==> src/rtl/digit_entry_ctrl_if.sv <==
// Keypad-to-setpoint bundle: debounced button levels in, edited/committed BCD setpoint and LCD strobe out.
// The master side is the button/panel side; the slave side is the entry controller.
interface digit_entry_ctrl_if #(
  parameter int N_DIGITS = 3
);
  localparam int NUM_W = $clog2(N_DIGITS);

  logic                  Left;
  logic                  Right;
  logic                  Up;
  logic                  Down;
  logic                  Enter;
  logic [4*N_DIGITS-1:0] EditValue;
  logic [4*N_DIGITS-1:0] CommitValue;
  logic                  CommitValid;
  logic                  RangeErr;
  logic [NUM_W-1:0]      Num;
  logic                  LCD_Enable;
  logic [3:0]            LCD_Num;

  modport master (
    output Left, Right, Up, Down, Enter,
    input  EditValue, CommitValue, CommitValid, RangeErr, Num, LCD_Enable, LCD_Num
  );

  modport slave (
    input  Left, Right, Up, Down, Enter,
    output EditValue, CommitValue, CommitValid, RangeErr, Num, LCD_Enable, LCD_Num
  );
endinterface

==> src/rtl/digit_entry_ctrl.sv <==
// N-digit BCD setpoint editor: cursor movement, wrap-around digit stepping with auto-repeat,
// range-clamped commit and a one-cycle LCD redraw strobe whenever the cursor or a digit changes.
module digit_entry_ctrl #(
  parameter int N_DIGITS     = 3,
  parameter int MIN_VAL      = 0,
  parameter int MAX_VAL      = 999,
  parameter int REPEAT_DELAY = 50,
  parameter int REPEAT_RATE  = 10
) (
  input  logic              sysclk,
  input  logic              INIT_n,
  digit_entry_ctrl_if.slave bus
);
  localparam int NUM_W   = $clog2(N_DIGITS);
  localparam int D_W     = 4 * N_DIGITS;
  localparam int VAL_W   = $clog2(10 ** N_DIGITS);
  localparam int CNT_MAX = (REPEAT_DELAY > REPEAT_RATE) ? REPEAT_DELAY : REPEAT_RATE;
  localparam int CNT_W   = $clog2(CNT_MAX + 1);

  localparam logic [1:0] S_IDLE   = 2'd0;
  localparam logic [1:0] S_HOLD   = 2'd1;
  localparam logic [1:0] S_REPEAT = 2'd2;
  localparam logic [1:0] S_COMMIT = 2'd3;

  localparam int B_DOWN  = 0;
  localparam int B_UP    = 1;
  localparam int B_RIGHT = 2;
  localparam int B_LEFT  = 3;
  localparam int B_ENTER = 4;

  localparam logic [NUM_W-1:0] NUM_LAST = NUM_W'(N_DIGITS - 1);

  function automatic logic [D_W-1:0] to_bcd(input int value);
    logic [D_W-1:0] r;
    int             v;
    r = '0;
    v = value;
    for (int i = 0; i < N_DIGITS; i++) begin
      r[4*i +: 4] = 4'(v % 10);
      v = v / 10;
    end
    return r;
  endfunction

  localparam logic [D_W-1:0] MIN_BCD = to_bcd(MIN_VAL);
  localparam logic [D_W-1:0] MAX_BCD = to_bcd(MAX_VAL);

  logic [1:0]       state_reg, state_next;
  logic [NUM_W-1:0] num_reg, num_next;
  logic [D_W-1:0]   edit_reg, edit_next;
  logic [D_W-1:0]   commit_reg, commit_next;
  logic             valid_reg, valid_next;
  logic             err_reg, err_next;
  logic             lcd_en_reg, lcd_en_next;
  logic [CNT_W-1:0] cnt_reg, cnt_next;
  logic             dir_reg, dir_next;   // 1 = Up is the key being repeated
  logic [4:0]       prev_reg;

  logic [4:0]       btn;
  logic [4:0]       rise;
  logic [3:0]       digit [N_DIGITS];
  logic [VAL_W-1:0] partial [N_DIGITS+1];
  logic [VAL_W-1:0] edit_val;
  logic             over, under;
  logic [3:0]       cur_digit, inc_digit, dec_digit;
  logic [D_W-1:0]   edit_up, edit_down;
  logic [NUM_W-1:0] num_left, num_right;
  logic [CNT_W-1:0] cnt_inc, cnt_limit;
  logic             held_same, held_other, do_commit;

  assign btn  = {bus.Enter, bus.Left, bus.Right, bus.Up, bus.Down};
  assign rise = btn & ~prev_reg;

  // Weighted BCD-to-binary sum, one adder stage per digit.
  assign partial[0] = '0;
  for (genvar gi = 0; gi < N_DIGITS; gi++) begin : g_digit
    assign digit[gi]         = edit_reg[4*gi +: 4];
    assign partial[gi+1]     = partial[gi] + VAL_W'(digit[gi]) * VAL_W'(10 ** gi);
    assign edit_up[4*gi +: 4]   = (num_reg == NUM_W'(gi)) ? inc_digit : digit[gi];
    assign edit_down[4*gi +: 4] = (num_reg == NUM_W'(gi)) ? dec_digit : digit[gi];
  end
  assign edit_val = partial[N_DIGITS];

  assign over = edit_val > VAL_W'(MAX_VAL);
  if (MIN_VAL == 0) begin : g_no_min
    assign under = 1'b0;
  end else begin : g_min
    assign under = edit_val < VAL_W'(MIN_VAL);
  end

  assign cur_digit = digit[num_reg];
  assign inc_digit = (cur_digit == 4'd9) ? 4'd0 : cur_digit + 4'd1;
  assign dec_digit = (cur_digit == 4'd0) ? 4'd9 : cur_digit - 4'd1;
  assign num_left  = (num_reg == NUM_LAST) ? '0 : num_reg + 1'b1;
  assign num_right = (num_reg == '0) ? NUM_LAST : num_reg - 1'b1;

  assign cnt_inc    = cnt_reg + 1'b1;
  assign cnt_limit  = (state_reg == S_HOLD) ? CNT_W'(REPEAT_DELAY) : CNT_W'(REPEAT_RATE);
  assign held_same  = dir_reg ? btn[B_UP] : btn[B_DOWN];
  assign held_other = dir_reg ? btn[B_DOWN] : btn[B_UP];

  always_comb begin
    state_next  = state_reg;
    num_next    = num_reg;
    edit_next   = edit_reg;
    commit_next = commit_reg;
    cnt_next    = cnt_reg;
    dir_next    = dir_reg;
    valid_next  = 1'b0;
    err_next    = 1'b0;
    do_commit   = 1'b0;

    case (state_reg)
      S_IDLE: begin
        if (rise[B_ENTER]) begin
          do_commit = 1'b1;
        end else if (rise[B_LEFT] || rise[B_RIGHT]) begin
          // A cursor edge consumes the cycle even when Left and Right cancel out.
          if (rise[B_LEFT] && !btn[B_RIGHT]) begin
            num_next = num_left;
          end else if (rise[B_RIGHT] && !btn[B_LEFT]) begin
            num_next = num_right;
          end
        end else if (rise[B_UP] && !btn[B_DOWN]) begin
          edit_next  = edit_up;
          dir_next   = 1'b1;
          cnt_next   = '0;
          state_next = S_HOLD;
        end else if (rise[B_DOWN] && !btn[B_UP]) begin
          edit_next  = edit_down;
          dir_next   = 1'b0;
          cnt_next   = '0;
          state_next = S_HOLD;
        end
      end
      S_HOLD, S_REPEAT: begin
        if (rise[B_ENTER]) begin
          do_commit = 1'b1;
        end else if (held_other || !held_same) begin
          state_next = S_IDLE;
          cnt_next   = '0;
        end else begin
          cnt_next = cnt_inc;
          if (cnt_inc == cnt_limit) begin
            edit_next  = dir_reg ? edit_up : edit_down;
            cnt_next   = '0;
            state_next = S_REPEAT;
          end
        end
      end
      default: begin
        state_next = S_IDLE;
      end
    endcase

    if (do_commit) begin
      state_next = S_COMMIT;
      cnt_next   = '0;
      valid_next = 1'b1;
      if (over) begin
        commit_next = MAX_BCD;
        edit_next   = MAX_BCD;
        err_next    = 1'b1;
      end else if (under) begin
        commit_next = MIN_BCD;
        edit_next   = MIN_BCD;
        err_next    = 1'b1;
      end else begin
        commit_next = edit_reg;
      end
    end
  end

  assign lcd_en_next = (edit_next != edit_reg) || (num_next != num_reg);

  always_ff @(posedge sysclk or negedge INIT_n) begin
    if (!INIT_n) begin
      state_reg  <= S_IDLE;
      num_reg    <= '0;
      edit_reg   <= '0;
      commit_reg <= '0;
      valid_reg  <= 1'b0;
      err_reg    <= 1'b0;
      lcd_en_reg <= 1'b0;
      cnt_reg    <= '0;
      dir_reg    <= 1'b0;
      prev_reg   <= '1;   // a button already held at reset release is not an edge
    end else begin
      state_reg  <= state_next;
      num_reg    <= num_next;
      edit_reg   <= edit_next;
      commit_reg <= commit_next;
      valid_reg  <= valid_next;
      err_reg    <= err_next;
      lcd_en_reg <= lcd_en_next;
      cnt_reg    <= cnt_next;
      dir_reg    <= dir_next;
      prev_reg   <= btn;
    end
  end

  assign bus.EditValue   = edit_reg;
  assign bus.CommitValue = commit_reg;
  assign bus.CommitValid = valid_reg;
  assign bus.RangeErr    = err_reg;
  assign bus.Num         = num_reg;
  assign bus.LCD_Enable  = lcd_en_reg;
  assign bus.LCD_Num     = digit[num_reg];
endmodule

==> src/flat_wrapper.sv <==
// flat-port wrapper written by rule: the top's interface ports become plain ports
module digit_entry_ctrl_flat 
#(
  parameter int N_DIGITS     = 3,
  parameter int MIN_VAL      = 0,
  parameter int MAX_VAL      = 999,
  parameter int REPEAT_DELAY = 50,
  parameter int REPEAT_RATE  = 10
)
  (sysclk, INIT_n, bus_Left, bus_Right, bus_Up, bus_Down, bus_Enter, bus_EditValue, bus_CommitValue, bus_CommitValid, bus_RangeErr, bus_Num, bus_LCD_Enable, bus_LCD_Num);
  digit_entry_ctrl_if #(.N_DIGITS(N_DIGITS)) bus_i ();
  input  logic sysclk;
  input  logic INIT_n;
  input wire logic [$bits(bus_i.Left)-1:0] bus_Left;
  input wire logic [$bits(bus_i.Right)-1:0] bus_Right;
  input wire logic [$bits(bus_i.Up)-1:0] bus_Up;
  input wire logic [$bits(bus_i.Down)-1:0] bus_Down;
  input wire logic [$bits(bus_i.Enter)-1:0] bus_Enter;
  output wire logic [$bits(bus_i.EditValue)-1:0] bus_EditValue;
  output wire logic [$bits(bus_i.CommitValue)-1:0] bus_CommitValue;
  output wire logic [$bits(bus_i.CommitValid)-1:0] bus_CommitValid;
  output wire logic [$bits(bus_i.RangeErr)-1:0] bus_RangeErr;
  output wire logic [$bits(bus_i.Num)-1:0] bus_Num;
  output wire logic [$bits(bus_i.LCD_Enable)-1:0] bus_LCD_Enable;
  output wire logic [$bits(bus_i.LCD_Num)-1:0] bus_LCD_Num;
  assign bus_i.Left = bus_Left;
  assign bus_i.Right = bus_Right;
  assign bus_i.Up = bus_Up;
  assign bus_i.Down = bus_Down;
  assign bus_i.Enter = bus_Enter;
  assign bus_EditValue = bus_i.EditValue;
  assign bus_CommitValue = bus_i.CommitValue;
  assign bus_CommitValid = bus_i.CommitValid;
  assign bus_RangeErr = bus_i.RangeErr;
  assign bus_Num = bus_i.Num;
  assign bus_LCD_Enable = bus_i.LCD_Enable;
  assign bus_LCD_Num = bus_i.LCD_Num;
  digit_entry_ctrl #(.N_DIGITS(N_DIGITS), .MIN_VAL(MIN_VAL), .MAX_VAL(MAX_VAL), .REPEAT_DELAY(REPEAT_DELAY), .REPEAT_RATE(REPEAT_RATE)) u_core (.sysclk(sysclk), .INIT_n(INIT_n), .bus(bus_i));
endmodule
==> config.mk <==
export PLATFORM = ihp-sg13g2
export DESIGN_NAME = digit_entry_ctrl_flat
export DESIGN_NICKNAME = d
export VERILOG_FILES = /design/src/rtl/digit_entry_ctrl_if.sv /design/src/rtl/digit_entry_ctrl.sv /design/src/flat_wrapper.sv
export SDC_FILE = /design/constraint.sdc
export NUM_CORES = 1
export LEC_CHECK = 0
export ABC_AREA = 1
export BUFFER_PORTS_ARGS = -buffer_cell sg13g2_buf_2
export CORE_MARGIN = 20
export CORE_UTILIZATION = 40
export DETAILED_ROUTE_END_ITERATION = 6
export GPL_TIMING_DRIVEN = 0
export PLACE_DENSITY = 0.6
export SLEW_MARGIN = 20
export SYNTH_ARGS = -nofsm -noshare
export SYNTH_HDL_FRONTEND = slang
export SYNTH_SLANG_ARGS = --single-unit
export TNS_END_PERCENT = 100
==> constraint.sdc <==
create_clock -name sysclk -period 2.3 [get_ports sysclk]
set_clock_uncertainty 0.05 [all_clocks]
set_input_delay 0.115 -clock sysclk [delete_from_list [all_inputs] [get_ports sysclk]]
set_output_delay 0.115 -clock sysclk [all_outputs]
set_load 0.005 [all_outputs]
# [After elaboration in Yosys (flattened, before gate mapping)]
# Index checks and enable logic that the tools add are counted.
[word_totals] input_bits=7 out_inout_bits=33 elab_cells=119 ff_bits=43
[classes] multipliers=2 n_reduce_logical=22 n_eq_ne=13 mux=58 order_cmp=2 bitwise_logic=5 add_sub_neg=7
[ops] operator="2-to-1 mux 12 bit" count=11
[ops] operator="2-to-1 mux 6 bit" count=9
[ops] operator="2-to-1 mux 4 bit" count=10
[ops] operator="2-to-1 mux 2 bit" count=15
[ops] operator="one-hot mux 12 bit (2 select lines)" count=1
[ops] operator="inequality test 12 bit" count=1
[ops] operator="one-hot mux 6 bit (2 select lines)" count=1
[ops] operator="adder 10 bit" count=1
[ops] operator="> comparator 10 bit, second input constant" count=1
[ops] operator="AND reduction 5 bit" count=2
[ops] operator="adder 4 x 8 -> 9 bit" count=1
[ops] operator="2-to-1 mux 1 bit" count=9
[ops] operator="binary-select mux 4 bit (select 2 bit)" count=1
[ops] operator="multiplier 4 x 5 -> 8 bit, second input constant" count=1
[ops] operator="inequality test 4 x 1 -> 1 bit, second input constant" count=2
[ops] operator="multiplier 4 x 3 -> 7 bit, second input constant" count=1
[ops] operator="adder 6 x 1 -> 6 bit, second input constant" count=1
[ops] operator="== test 6 bit" count=1
[ops] operator="inequality test 3 bit, second input constant" count=2
[ops] operator="bitwise AND 5 bit" count=1
[ops] operator="logical NOT 1 bit" count=5
[ops] operator="NOT 5 bit" count=1
[ops] operator="adder 4 x 1 -> 4 bit, second input constant" count=1
[ops] operator="== test 2 x 1 -> 1 bit, second input constant" count=2
[ops] operator="20 further kinds" count=28

# [Depth between registers and ports, before layout]
# Gate-level depths: netlist (run 1).
[logic_depth] depth_word=16 mapped_depth=21

# [Worst setup path after synthesis (run 1)]
# Ideal clock, no wire load.
[synth_path] path_kind="reg-to-reg" start="reg u_core.edit_reg[6] (netlist: u_core.bus.EditValue[6])" end="reg u_core.lcd_en_reg (netlist: u_core.bus.LCD_Enable)" setup_time_ps=120 path_stages_with_launch=20 synth_period_minus_slack_ps=1783 slack_ps=517 required_ps=2130 arrival_ps=1613 path_cell_list="dfrbpq_1 > inv_2 > nand2_1 > nand3_1 > nor2_1 > nand2_2 > nand2_1 > nand2_1 > nand2_1 > nand2_1 > nor2_1 > nand3_1 > nor3_2 > nand3_1 > buf_4 > buf_8 > o21ai_1 > nand2_1 > nor2_1 > nand2_1"
[synth_via] elab_chain_cells=15
[synth_lines] element="from (decl)" line="digit_entry_ctrl.sv:50" text="logic [D_W-1:0] edit_reg, edit_next;"
[synth_lines] element="from (signal assigned)" line="digit_entry_ctrl.sv:191" text="edit_reg <= edit_next;"
[synth_lines] element="branches (longest 13 deep; another with adder 10 bit)"
[synth_lines] element="inequality test 12 bit (*)" line="digit_entry_ctrl.sv:174" text="assign lcd_en_next = (edit_next != edit_reg) || (num_next != num_reg);"
[synth_lines] element="logical OR 1 bit (*)" line="digit_entry_ctrl.sv:174"
[synth_lines] element="named net u_core.lcd_en_next" line="digit_entry_ctrl.sv:54" text="logic lcd_en_reg, lcd_en_next;"
[synth_lines] element="to (signal assigned)" line="digit_entry_ctrl.sv:195" text="lcd_en_reg <= lcd_en_next;"
[synth_lines] element="to (decl)" line="digit_entry_ctrl.sv:54"
# Mark *: on every way through the listed nets, which the timed path passes. The select of a mux whose other input is x is not followed.
# A chain may end at the register's enable or synchronous reset.

# [Worst setup path in the final report (run 1)]
[layout_path] start="reg u_core.edit_reg[4] (netlist: u_core.bus.EditValue[4])" end="out bus_EditValue[4]"
[layout_lines] element="to (decl)" line="flat_wrapper.sv:19" text="output wire logic [$bits(bus_i.EditValue)-1:0] bus_EditValue;"
# No word-level cell between the ends.

==> results of run 1 <==
[cell usage in the layout, fill, tap and decap left out, types with 4 or more instances in the layout]
master	count
dfrbpq_2	4
xor2_1	4
dfrbpq_1	39
buf_2	42
a21oi_1	24
nand3_1	31
buf_4	11
a22oi_1	12
nor2_1	36
o21ai_1	38
xnor2_1	18
inv_1	68
nand2b_1	11
dlygate4sd3_1	5
a21o_1	5
buf_1	50
nor3_1	5
nand2_1	100
[worst max path at each step]
stage	cells past startpoint	slack, ns	to
3_5_place_dp	18	0.02	u_core.bus.LCD_Enable
6_report	24	0.08	bus_EditValue[4]
2_1_floorplan	19	0.52	u_core.bus.LCD_Enable
4_1_cts	18	0.007	u_core.bus.LCD_Enable
3_3_place_gp	19	0.19	u_core.bus.LCD_Enable
5_1_grt	18	-0.08	u_core.bus.LCD_Enable
[layer usage]
layer / track usage / share of wire
Metal2: 0.1601 / 0.52
Metal3: 0.1054 / 0.44
Metal4: 0.001734 / 0.039
Metal5: 0 / 0
[timing repair]
action / CTS / global route
hold buffers: 5 / 0
setup buffers: 0 / 40
hold endpoints to repair: 5 / 0
endpoints found under the setup margin: 0 / 5
gates resized for setup: 0 / 11
[area by class of cell]
type	count	area, um2
multi-input cells	304	2727
fillers	773	6265
clock buffers	9	130.6
plain buffers	6	101.6
flip-flops and latches	43	2114
clock inverters	5	27.22
repair buffers	96	823.7
inverters	68	386.5
[critical path, delay by kind of cell, from the launching register on]
family | cells | cell delay, ns
buffers and inverters | 24 | 1.60
DFF | 1 | 0.24
[power groups by stage]
| stage | Combinational, mW | Clock [mW] | Sequential (mW) |
|---|---|---|---|
| 6_report | 2.27 | 0.330 | 1.50 |
| 5_1_grt | 2.56 | 0.370 | 1.53 |
| 4_1_cts | 2.08 | 0.340 | 1.51 |
| 3_5_place_dp | 2.07 | 0 | 1.52 |
| 3_3_place_gp | 2.02 | 0 | 1.52 |
| 2_1_floorplan | 1.49 | 0 | 1.49 |
[cell families (layout without fill, tap and decap cells)]
logic type	count (synthesis)	count (layout)
AOI/OAI and AO/OA	83	83
and+or+nand+nor	199	199
DFF	43	43
xor gates and xnor gates	22	22
buffers and inverters	74	184
[cell usage after synthesis]
| cell type | count |
|---|---|
| nand2_1 | 100 |
| nor2_2 | 1 |
| xnor2_1 | 18 |
| inv_1 | 63 |
| and2_1 | 2 |
| nor3_1 | 6 |
| buf_8 | 3 |
| nor3_2 | 1 |
| xor2_1 | 4 |
| dfrbpq_1 | 43 |
| nand4_1 | 1 |
| buf_2 | 1 |
| or2_1 | 1 |
| a21oi_1 | 25 |
| inv_2 | 4 |
| a21oi_2 | 2 |
| inv_4 | 1 |
| nand3b_1 | 2 |
| nand2_2 | 3 |
| o21ai_1 | 38 |
| buf_1 | 1 |
| a22oi_1 | 12 |
| buf_4 | 1 |
| nor2b_1 | 2 |
| a21o_1 | 5 |
| nand3_1 | 31 |
| nor2_1 | 38 |
| nand2b_1 | 11 |
| a221oi_1 | 1 |
[per-stage QoR]
stage / hold WS, ns / cells
floorplan: 0.1158 / 421
global placement: 0.1867 / 460
detailed placement: 0.1875 / 473
CTS: 0.1804 / 492
global route: 0.1843 / 531
finish: 0.1777 / 531
==> summary.md, run 1 <==
| Metric | Value |
|---|---|
| Sw Share | `0.3999` |
| Clk network pwr share | `0.081` |
| Dominant cell type by area after synthesis | `dfrbpq_1` |
| CP Max Fanout | `6` |
| Worst setup margin | `0.08214 ns` |
| Metal3 WL | `between 5 and 6 mm` |
| Ant diodes | `0` |
| Top-area cell type share of the netlist area | `0.3976` |
| CP Capture Type | `output port` |
| Core area | `~0.013 mm2` |
| DP Worst Slack | `roughly 0.022 ns` |
| Worst r2r src | `u_core.bus.EditValue[4]` |
| Compound-Gate Fraction of Synth Area | `0.1527` |
| Seq/Total Area, Yosys | `0.3976` |
| CTS buffer count | `9` |
| Min cycle time layout | `2.218 ns` |
| Worst-Skew Late Latency | `approximately 0.23 ns` |
| H-tree Lvls | `3` |
| Maximum vdd drop | `~0.017 V` |
| CP cell instances | `buf_1, buf_1, buf_1, buf_1, buf_1, buf_1, buf_1, buf_1, buf_1, buf_1, buf_1, buf_1, buf_1, buf_1, buf_1, buf_1, buf_1, buf_1, buf_1, buf_1, buf_1, buf_1, buf_1, buf_2` |
| RSZ-0062 raised after global routing | `true` |
| Final Hold Fails | `0` |
| Design area | `0.006310 mm2` |
| Hpwl dp | `~8.9 mm` |
| Routed Antenna Nets | `0` |
| DRT Wirelength | `11.63 mm` |
| Dpl cell area | `approximately 0.0057 mm2` |
| Internal power | `around 2.5 mW` |
| First-pass GRT wire length | `between 15 and 20 mm` |
| Vias in the first global route | `approximately 3,000` |
| Post-synthesis xor/xnor area fraction | `0.06028` |
| DR iter-0 viols | `about 160` |
| Layout Utilization | `0.5018` |
| Setup_tns | `0 ns` |
| Crit path kind | `register to output port` |
| Tcrit/Tclk final | `0.9643` |
| Data arrival, critical path | `between 2 and 2.5 ns` |
| Worst Tran Pin Value | `about 0.32 ns` |
| PortBufs | `39` |
| Max-cap viol count | `0` |
| Final nets | `roughly 540` |
| IO Pins | `40` |
| Cell mode on critical path | `buf_1` |
| Worst relative slew slack | `0.8709` |
| Worst reg2reg endpoint | `u_core.bus.LCD_Enable` |
| Residual DRC count | `0` |
| CTS clk-pin slew, worst paths | `approximately 0.040 ns` |
| Well Taps | `0` |
| Simple-Gate Fraction of Synth Area | `0.2980` |
| 1st-pass router iterations | `4` |
| R2R Setup Slk | `about 0.10 ns` |
| GRT Total Usage | `0.06512` |
| Clock root buffer | `buf_4` |
| Clock sink total | `43` |
| Crit path from | `u_core.bus.EditValue[4]` |
| CP max stage cell | `dfrbpq_2` |
| # rows | `29` |
| Placer's final routability congestion estimate | `roughly 0.5` |
| CP peak stage delay | `~0.24 ns` |
| FF-to-FF path depth | `18` |
| Main combinational cell family by area after synthesis | `simple AND/OR/NAND/NOR gates` |
| Syn Nets | `between 400 and 500` |
| WL Metal2 | `roughly 6.0 mm` |
| Max Fclk | `between 0.4 and 0.5 GHz` |
| Largest cells by area after synthesis | `dfrbpq_1 40%, nand2_1 14%, o21ai_1 6.5%, inv_1 6.5%, nand3_1 5.3%` |
| Crit start category | `register` |
| Lkg Pwr | `between 400 and 500 nW` |
| Chip width | `between 150 and 200 um` |
| Distinct cell type count after synthesis | `29` |
| Max-fanout violation count | `0` |
| Mean post-synth cell area | `between 10 and 15 um2` |
| Syn Inst Count | `around 420` |
| Avg WL per Cell | `around 22 um` |
| Largest net degree at the start of global routing | `9` |
| Setup violation total in the final timing report | `0` |
| Total power | `4.099 mW` |
| Post-Syn Area | `between 0.005 and 0.006 mm2` |
| Metal4 WL | `approximately 460 um` |
| Initial antenna violation count | `0` |
| Hold Crit Class | `input port to async pin` |
| Pwr Density | `around 650 mW/mm2` |
| Effective utilization at floorplan | `0.4213` |
| Die ar. | `about 0.024 mm2` |
| Longest Clk Path Bufs | `2` |
| Switch Pwr | `~1.6 mW` |
| Total gr overflow | `0` |
| Synth warn | `1` |
| CTS tree | `built` |
| Status | `finished clean` |
| Multiplexer share of the synthesized area | `0` |
| Gate power share | `0.553` |
| Routed vias/inst | `5.757` |
| Number of synthesized register bits | `43` |
| P&R area growth vs syn | `19.11%` |
| Share of layout cells above drive strength 1 | `0.1431` |
| Vias | `3,057` |
| Slew Viols, Final | `0` |
| Die Y | `~160 um` |
| CP required | `between 2 and 2.5 ns` |
| Reg power frac | `0.366` |
Note: power is estimated with default switching activity, not from simulation.
==> run 2, diff against run 1 <==
--- a/config.mk
+++ b/config.mk
@@ -11,7 +11,7 @@
 export CORE_UTILIZATION = 40
 export DETAILED_ROUTE_END_ITERATION = 6
 export GPL_TIMING_DRIVEN = 0
-export PLACE_DENSITY = 0.6
+export PLACE_DENSITY = 0.68
 export SLEW_MARGIN = 20
 export SYNTH_ARGS = -nofsm -noshare
 export SYNTH_HDL_FRONTEND = slang
==> run 2 against run 1 <==
  * Clock-buffer cell count did not move
  * Power down 3.7%
  * Combinational power shrank 7%
  * Utilization shrank 1.6 points
  * Critical path depth fell by 6
  * Cell area is 3.2% lower
  * Via count shrank 2.9%
  * Global-route usage is 0.25 points lower
  * Non-clock buffer count is 26 lower
  * Register-to-register slack better by 0.09 ns
  * First-iteration DRC count rose by 23%
==> summary.md, run 2 (same netlist as run 1, synthesis figures left out) <==
| Metric | Value |
|---|---|
| Die Y | `155.1 um (unchanged)` |
| Worst reg2reg endpoint | `u_core.bus.LCD_Enable` |
| FF-to-FF path depth | `18 (unchanged)` |
| DR iter-0 viols | `195 (+23%)` |
| IO Pins | `40 (unchanged)` |
| Crit start category | `register` |
| DRT Wirelength | `11.01 mm (-5.3%)` |
| Core area | `0.01258 mm2 (unchanged)` |
| Setup violation total in the final timing report | `0 (unchanged)` |
| Dpl cell area | `0.005739 mm2 (-0.13%)` |
| CTS clk-pin slew, worst paths | `0.05 ns (about the same)` |
| Initial antenna violation count | `0 (unchanged)` |
| CTS buffer count | `9 (unchanged)` |
| PortBufs | `39 (unchanged)` |
| Design area | `0.006105 mm2 (-3.2%)` |
| Well Taps | `0 (unchanged)` |
| Min cycle time layout | `2.112 ns (-0.1054 ns)` |
| Final Hold Fails | `0 (unchanged)` |
| Crit path from | `u_core.bus.EditValue[5]` |
| Lkg Pwr | `426.6 nW (+2.4%)` |
| Crit path kind | `register to register` |
| Max-cap viol count | `0 (unchanged)` |
| Worst setup margin | `0.1876 ns (+0.1054 ns)` |
| Commonest non-fill, non-tap cell in the layout | `nand2_1` |
| # rows | `29 (unchanged)` |
| Commonest cells after routing, fill and taps aside | `100 x nand2_1, 65 x inv_1, 40 x buf_2, 39 x dfrbpq_1` |
| CP peak stage delay | `0.21 ns (-0.03 ns)` |
| CP required | `2.37 ns (+0.24 ns)` |
| GRT Total Usage | `0.06266 (-0.002460)` |
| Vias | `2,968 (-2.9%)` |
| Maximum vdd drop | `0.009365 V (-45%)` |
| CP max stage cell | `dfrbpq_1` |
| Avg WL per Cell | `21.80 um (-0.42%)` |
| Vias in the first global route | `2,777 (-5.2%)` |
| WL Metal2 | `5.763 mm (-4.7%)` |
| Crit path to | `u_core.bus.LCD_Enable` |
| Max-fanout violation count | `0 (unchanged)` |
| CTS tree | `built` |
| Tcrit/Tclk final | `0.9184 (-0.04584)` |
| Hold Crit Class | `input port to async pin` |
| Status | `finished clean` |
| Metal4 WL | `454 um (-1.1%)` |
| R2R Setup Slk | `0.19 ns (+0.09 ns)` |
| Worst relative slew slack | `0.8477 (-0.02319)` |
| Data arrival, critical path | `2.18 ns (+0.13 ns)` |
| Worst-Skew Late Latency | `0.24 ns (about the same)` |
| Effective utilization at floorplan | `0.4213 (unchanged)` |
| Hpwl dp | `8.725 mm (-1.8%)` |
| Total gr overflow | `0 (unchanged)` |
| Longest Clk Path Bufs | `2 (unchanged)` |
| Die ar. | `0.02405 mm2 (unchanged)` |
| Routed Antenna Nets | `0 (unchanged)` |
| Hold Slack | `0.1732 ns (-0.004431 ns)` |
| CP Capture Type | `register` |
| Clock root buffer | `buf_4` |
| Clock sink total | `43 (unchanged)` |
| Worst Tran Pin Value | `0.3818 ns (+0.05815 ns)` |
| Slew Viols, Final | `0 (unchanged)` |
| Ant diodes | `0 (unchanged)` |
| 1st-pass router iterations | `4 (unchanged)` |
| First-pass GRT wire length | `17.17 mm (-3.6%)` |
| Residual DRC count | `0 (unchanged)` |
| Cell mode on critical path | `nand3_1` |
| Placer's final routability congestion estimate | `0.4948 (-0.88%)` |
| Final nets | `509 (-4.9%)` |
| Chip width | `155.1 um (unchanged)` |
| Pwr Density | `646.9 mW/mm2 (-0.42%)` |
| CP cell instances | `buf_8, nor2_1, o21ai_1, a21oi_2, nor2_2, xnor2_1, xnor2_1, nand2b_1, nand2_1, nor3_2, nand3_1, buf_4, buf_8, buf_4, nand3_1, nand3_1, nor2_1, nand2_1` |
| Share of layout cells above drive strength 1 | `0.1465 (+0.003408)` |
| DP Worst Slack | `0.04237 ns (+0.02030 ns)` |
| P&R area growth vs syn | `15.24%` |
| H-tree Lvls | `3 (unchanged)` |
| Max Fclk | `0.4734 GHz (+5.0%)` |
| Metal3 WL | `4.792 mm (-6.4%)` |
| Worst r2r src | `u_core.bus.EditValue[5]` |
| CP Max Fanout | `8 (+2)` |
| Top Metal Used | `Metal4` |
| Largest net degree at the start of global routing | `9 (unchanged)` |
| Routed vias/inst | `5.877 (+2.1%)` |
-- run 2: cell count changes in the layout (fill, tap and decap cells not counted), sizes merged --
cell  previous run  this run
buf            106        80
-- run 2: per-stage QoR --
stage	cells	util	setup TNS, ns	total power [mW]
floorplan	421	-	0	2.982
global placement	460	0.4494	0	3.514
detailed placement	472	0.4564	0	3.584
CTS	491	0.4754	0	3.920
global route	505	0.4855	-0.001348	4.286
finish	505	0.4855	0	3.950
-- run 2: final cells by class --
type	instances	area (um2)
clock inverters	5	27.22
clock buffers	9	130.6
fillers	789	6470
plain buffers	6	101.6
flip-flops and latches	43	2114
inverters	68	388.3
repair buffers	70	631.4
multi-input cells	304	2713
-- run 2: worst max-delay path, delay by kind of cell (launching register included) --
family | cells | cell delay, ns
AOI/OAI and AO/OA | 2 | 0.30
buffers and inverters | 4 | 0.38
DFF | 1 | 0.21
xor gates and xnor gates | 2 | 0.24
and+or+nand+nor | 10 | 0.82
-- run 2: power by group --
group | internal (mW) | switching (mW)
clock network | 0.150 | 0.175
registers | 1.36 | 0.150
logic | 0.869 | 1.25
total | 2.38 | 1.57
-- run 2: timing repair --
action,in CTS,in global routing
setup buffers,0,14
hold endpoints to repair,5,0
setup endpoints to repair,0,1
gates resized for setup,0,10
hold buffers,5,0
-- run 2: routing by layer --
metal   up-vias  track usage
Metal1     1554            -
Metal2     1323       0.1590
Metal3       91      0.09898
Metal4        0            0
Metal5        -            0
-- run 2: worst min path at each step --
stage                         start                   endpoint
after floorplan            bus_Left         u_core.prev_reg[3]
after global placement    bus_Enter         u_core.prev_reg[4]
after detailed placement  bus_Enter         u_core.prev_reg[4]
after CTS                    INIT_n  u_core.bus.CommitValue[7]
after global routing         INIT_n  u_core.bus.CommitValue[7]
final                        INIT_n  u_core.bus.CommitValue[7]
==> run 3, diff against run 2 <==
--- a/config.mk
+++ b/config.mk
@@ -11,7 +11,6 @@
 export CORE_UTILIZATION = 40
 export DETAILED_ROUTE_END_ITERATION = 6
 export GPL_TIMING_DRIVEN = 0
-export PLACE_DENSITY = 0.68
 export SLEW_MARGIN = 20
 export SYNTH_ARGS = -nofsm -noshare
 export SYNTH_HDL_FRONTEND = slang
==> run 3 against run 2 <==
  * Sequential share of layout area is 0.062 points higher
  * Worst setup slack worse by 0.0048 ns
  * Via count is 3.9% lower
  * Die area stayed put
  * Clock power hardly changed
  * Utilization is 0.087 points lower
  * Cell area is 0.18% lower
  * Non-clock buffer count is 2 lower
  * Critical path depth stayed put
==> summary.md, run 3 (same netlist as run 1, synthesis figures left out) <==
| Metric | Value |
|---|---|
| Final Hold Fails | `0 (unchanged)` |
| IO Pins | `40 (unchanged)` |
| # rows | `29 (unchanged)` |
| GRT Total Usage | `0.06270 (about the same)` |
| Tcrit/Tclk final | `0.9205 (+0.002099)` |
| Routed vias/inst | `5.668 (-3.6%)` |
| CP Capture Type | `register` |
| Placed cells | `472 (unchanged)` |
| Chip width | `155.1 um (unchanged)` |
| Pwr Density | `651.2 mW/mm2 (+0.66%)` |
| CTS buffer count | `9 (unchanged)` |
| Setup_tns | `0 ns (unchanged)` |
| Cell mode on critical path | `nand3_1` |
| First-pass GRT wire length | `17.06 mm (-0.68%)` |
| DRT Wirelength | `10.83 mm (-1.6%)` |
| Ant diodes | `0 (unchanged)` |
| P&R area growth vs syn | `15.03%` |
| Avg WL per Cell | `21.54 um (-1.2%)` |
| Crit path kind | `register to register` |
| 1st-pass router iterations | `4 (unchanged)` |
| Final nets | `507 (-0.39%)` |
| Clock root buffer | `buf_4` |
| CP Max Fanout | `8 (unchanged)` |
| Max-fanout violation count | `0 (unchanged)` |
| Residual DRC count | `0 (unchanged)` |
| Maximum vdd drop | `0.01824 V (+95%)` |
| Slew Viols, Final | `0 (unchanged)` |
| Total gr overflow | `0 (unchanged)` |
| DR iter-0 viols | `162 (-17%)` |
| Dpl cell area | `0.005739 mm2 (unchanged)` |
| H-tree Lvls | `3 (unchanged)` |
| Min cycle time layout | `2.117 ns (+0.004828 ns)` |
| Max-cap viol count | `0 (unchanged)` |
| Worst reg2reg endpoint | `u_core.bus.LCD_Enable` |
| CP required | `2.36 ns (about the same)` |
| Commonest cells after routing, fill and taps aside | `99 x nand2_1, 68 x inv_1, 41 x buf_2, 39 x dfrbpq_1, 38 x o21ai_1` |
| Share of layout cells above drive strength 1 | `0.1471 (+0.0005826)` |
| Hpwl dp | `8.689 mm (-0.41%)` |
| CTS tree | `built` |
| RSZ-0062 raised after global routing | `false` |
| Longest Clk Path Bufs | `2 (unchanged)` |
| Hold Slack | `0.1715 ns (-0.001746 ns)` |
| Metal4 WL | `414 um (-8.8%)` |
| Setup violation total in the final timing report | `0 (unchanged)` |
| Crit start category | `register` |
| Hold Crit Class | `input port to async pin` |
| FF-to-FF path depth | `18 (unchanged)` |
| Data arrival, critical path | `2.18 ns (about the same)` |
| Vias | `2,851 (-3.9%)` |
| Effective utilization at floorplan | `0.4213 (unchanged)` |
| Status | `finished clean` |
| Routed Antenna Nets | `0 (unchanged)` |
| Initial antenna violation count | `0 (unchanged)` |
| R2R Setup Slk | `0.18 ns (about the same)` |
| Commonest non-fill, non-tap cell in the layout | `nand2_1` |
| Well Taps | `0 (unchanged)` |
| Die Y | `155.1 um (unchanged)` |
| Core area | `0.01258 mm2 (unchanged)` |
| Worst relative slew slack | `0.8603 (+0.01261)` |
| Worst Tran Pin Value | `0.3502 ns (-0.03161 ns)` |
| Largest net degree at the start of global routing | `9 (unchanged)` |
| Clock sink total | `43 (unchanged)` |
| Vias in the first global route | `2,757 (-0.72%)` |
| Die ar. | `0.02405 mm2 (unchanged)` |
| CP max stage cell | `dfrbpq_1` |
| Worst r2r src | `u_core.bus.EditValue[5]` |
| Metal3 WL | `4.605 mm (-3.9%)` |
| Placer's final routability congestion estimate | `0.4998 (+1.0%)` |
| Worst-Skew Late Latency | `0.23 ns (about the same)` |
| Design area | `0.006095 mm2 (-0.18%)` |
| CTS clk-pin slew, worst paths | `0.05 ns (about the same)` |
| Total power | `3.969 mW (+0.48%)` |
| CP cell instances | `buf_8, nor2_1, o21ai_1, a21oi_2, nor2_2, xnor2_1, xnor2_1, nand2b_1, nand2_1, nor3_2, nand3_1, buf_4, buf_8, buf_4, nand3_1, nand3_1, nor2_1, nand2_1` |
| Lkg Pwr | `426.4 nW (about the same)` |
| CP peak stage delay | `0.21 ns (about the same)` |
| PortBufs | `39 (unchanged)` |
| Final Non-Filler Cells | `503 (-0.40%)` |
| Max Fclk | `0.4723 GHz (-0.23%)` |
| WL Metal2 | `5.798 mm (+0.61%)` |
[run 3: per-stage QoR]
| stage | setup WS, ns | util |
|---|---|---|
| after floorplan | 0.5166 | - |
| after global placement | 0.1920 | 0.4494 |
| after global routing | 0.009185 | 0.4846 |
| after detailed placement | 0.01329 | 0.4564 |
| after CTS | 0.02139 | 0.4755 |
| final | 0.1828 | 0.4846 |
[run 3: critical path: cells and delay by family, from the launching register on]
family / cells / cell delay [ns]
buffers and inverters: 4 / 0.39
AND/OR/NAND/NOR: 10 / 0.80
flip-flops: 1 / 0.21
AO/OA/AOI/OAI: 2 / 0.30
XOR/XNOR: 2 / 0.25
[run 3: power breakdown]
part	internal (mW)	total [mW]	switching (mW)
Sequential	1.36	1.51	0.148
Clock	0.150	0.323	0.172
Combinational	0.878	2.14	1.26
Total	2.39	3.97	1.58
[run 3: per-layer routing]
| layer | vias to the layer above | part of all wire | track usage |
|---|---|---|---|
| Metal2 | 1223 | 0.54 | 0.1607 |
| Metal4 | 2 | 0.038 | 0.001349 |
| Metal3 | 75 | 0.43 | 0.09679 |
| Metal5 | - | 0.0014 | 0 |
| Metal1 | 1551 | - | - |
[run 3: cell type report]
class / count / area [um2]
fillers: 793 / 6481
multi-input cells: 304 / 2720
flip-flops and latches: 43 / 2114
repair buffers: 68 / 618.7
inverters: 68 / 382.8
clock buffers: 9 / 130.6
plain buffers: 6 / 101.6
clock inverters: 5 / 27.22
[run 3: what timing repair did]
item	in CTS	in global routing
setup endpoints to repair	1	1
pin swaps	0	5
hold endpoints to repair	5	0
setup buffers	0	12
hold buffers	5	0
resized for setup	1	8
[run 3: how the worst max path moves through the flow]
stage                                  to                    start  cells past startpoint
detailed placement  u_core.bus.LCD_Enable  u_core.bus.EditValue[6]                     20
CTS                 u_core.bus.LCD_Enable  u_core.bus.EditValue[1]                     18
global route        u_core.bus.LCD_Enable  u_core.bus.EditValue[4]                     20
finish              u_core.bus.LCD_Enable  u_core.bus.EditValue[5]                     18
floorplan           u_core.bus.LCD_Enable  u_core.bus.EditValue[6]                     19
global placement    u_core.bus.LCD_Enable  u_core.bus.EditValue[6]                     19
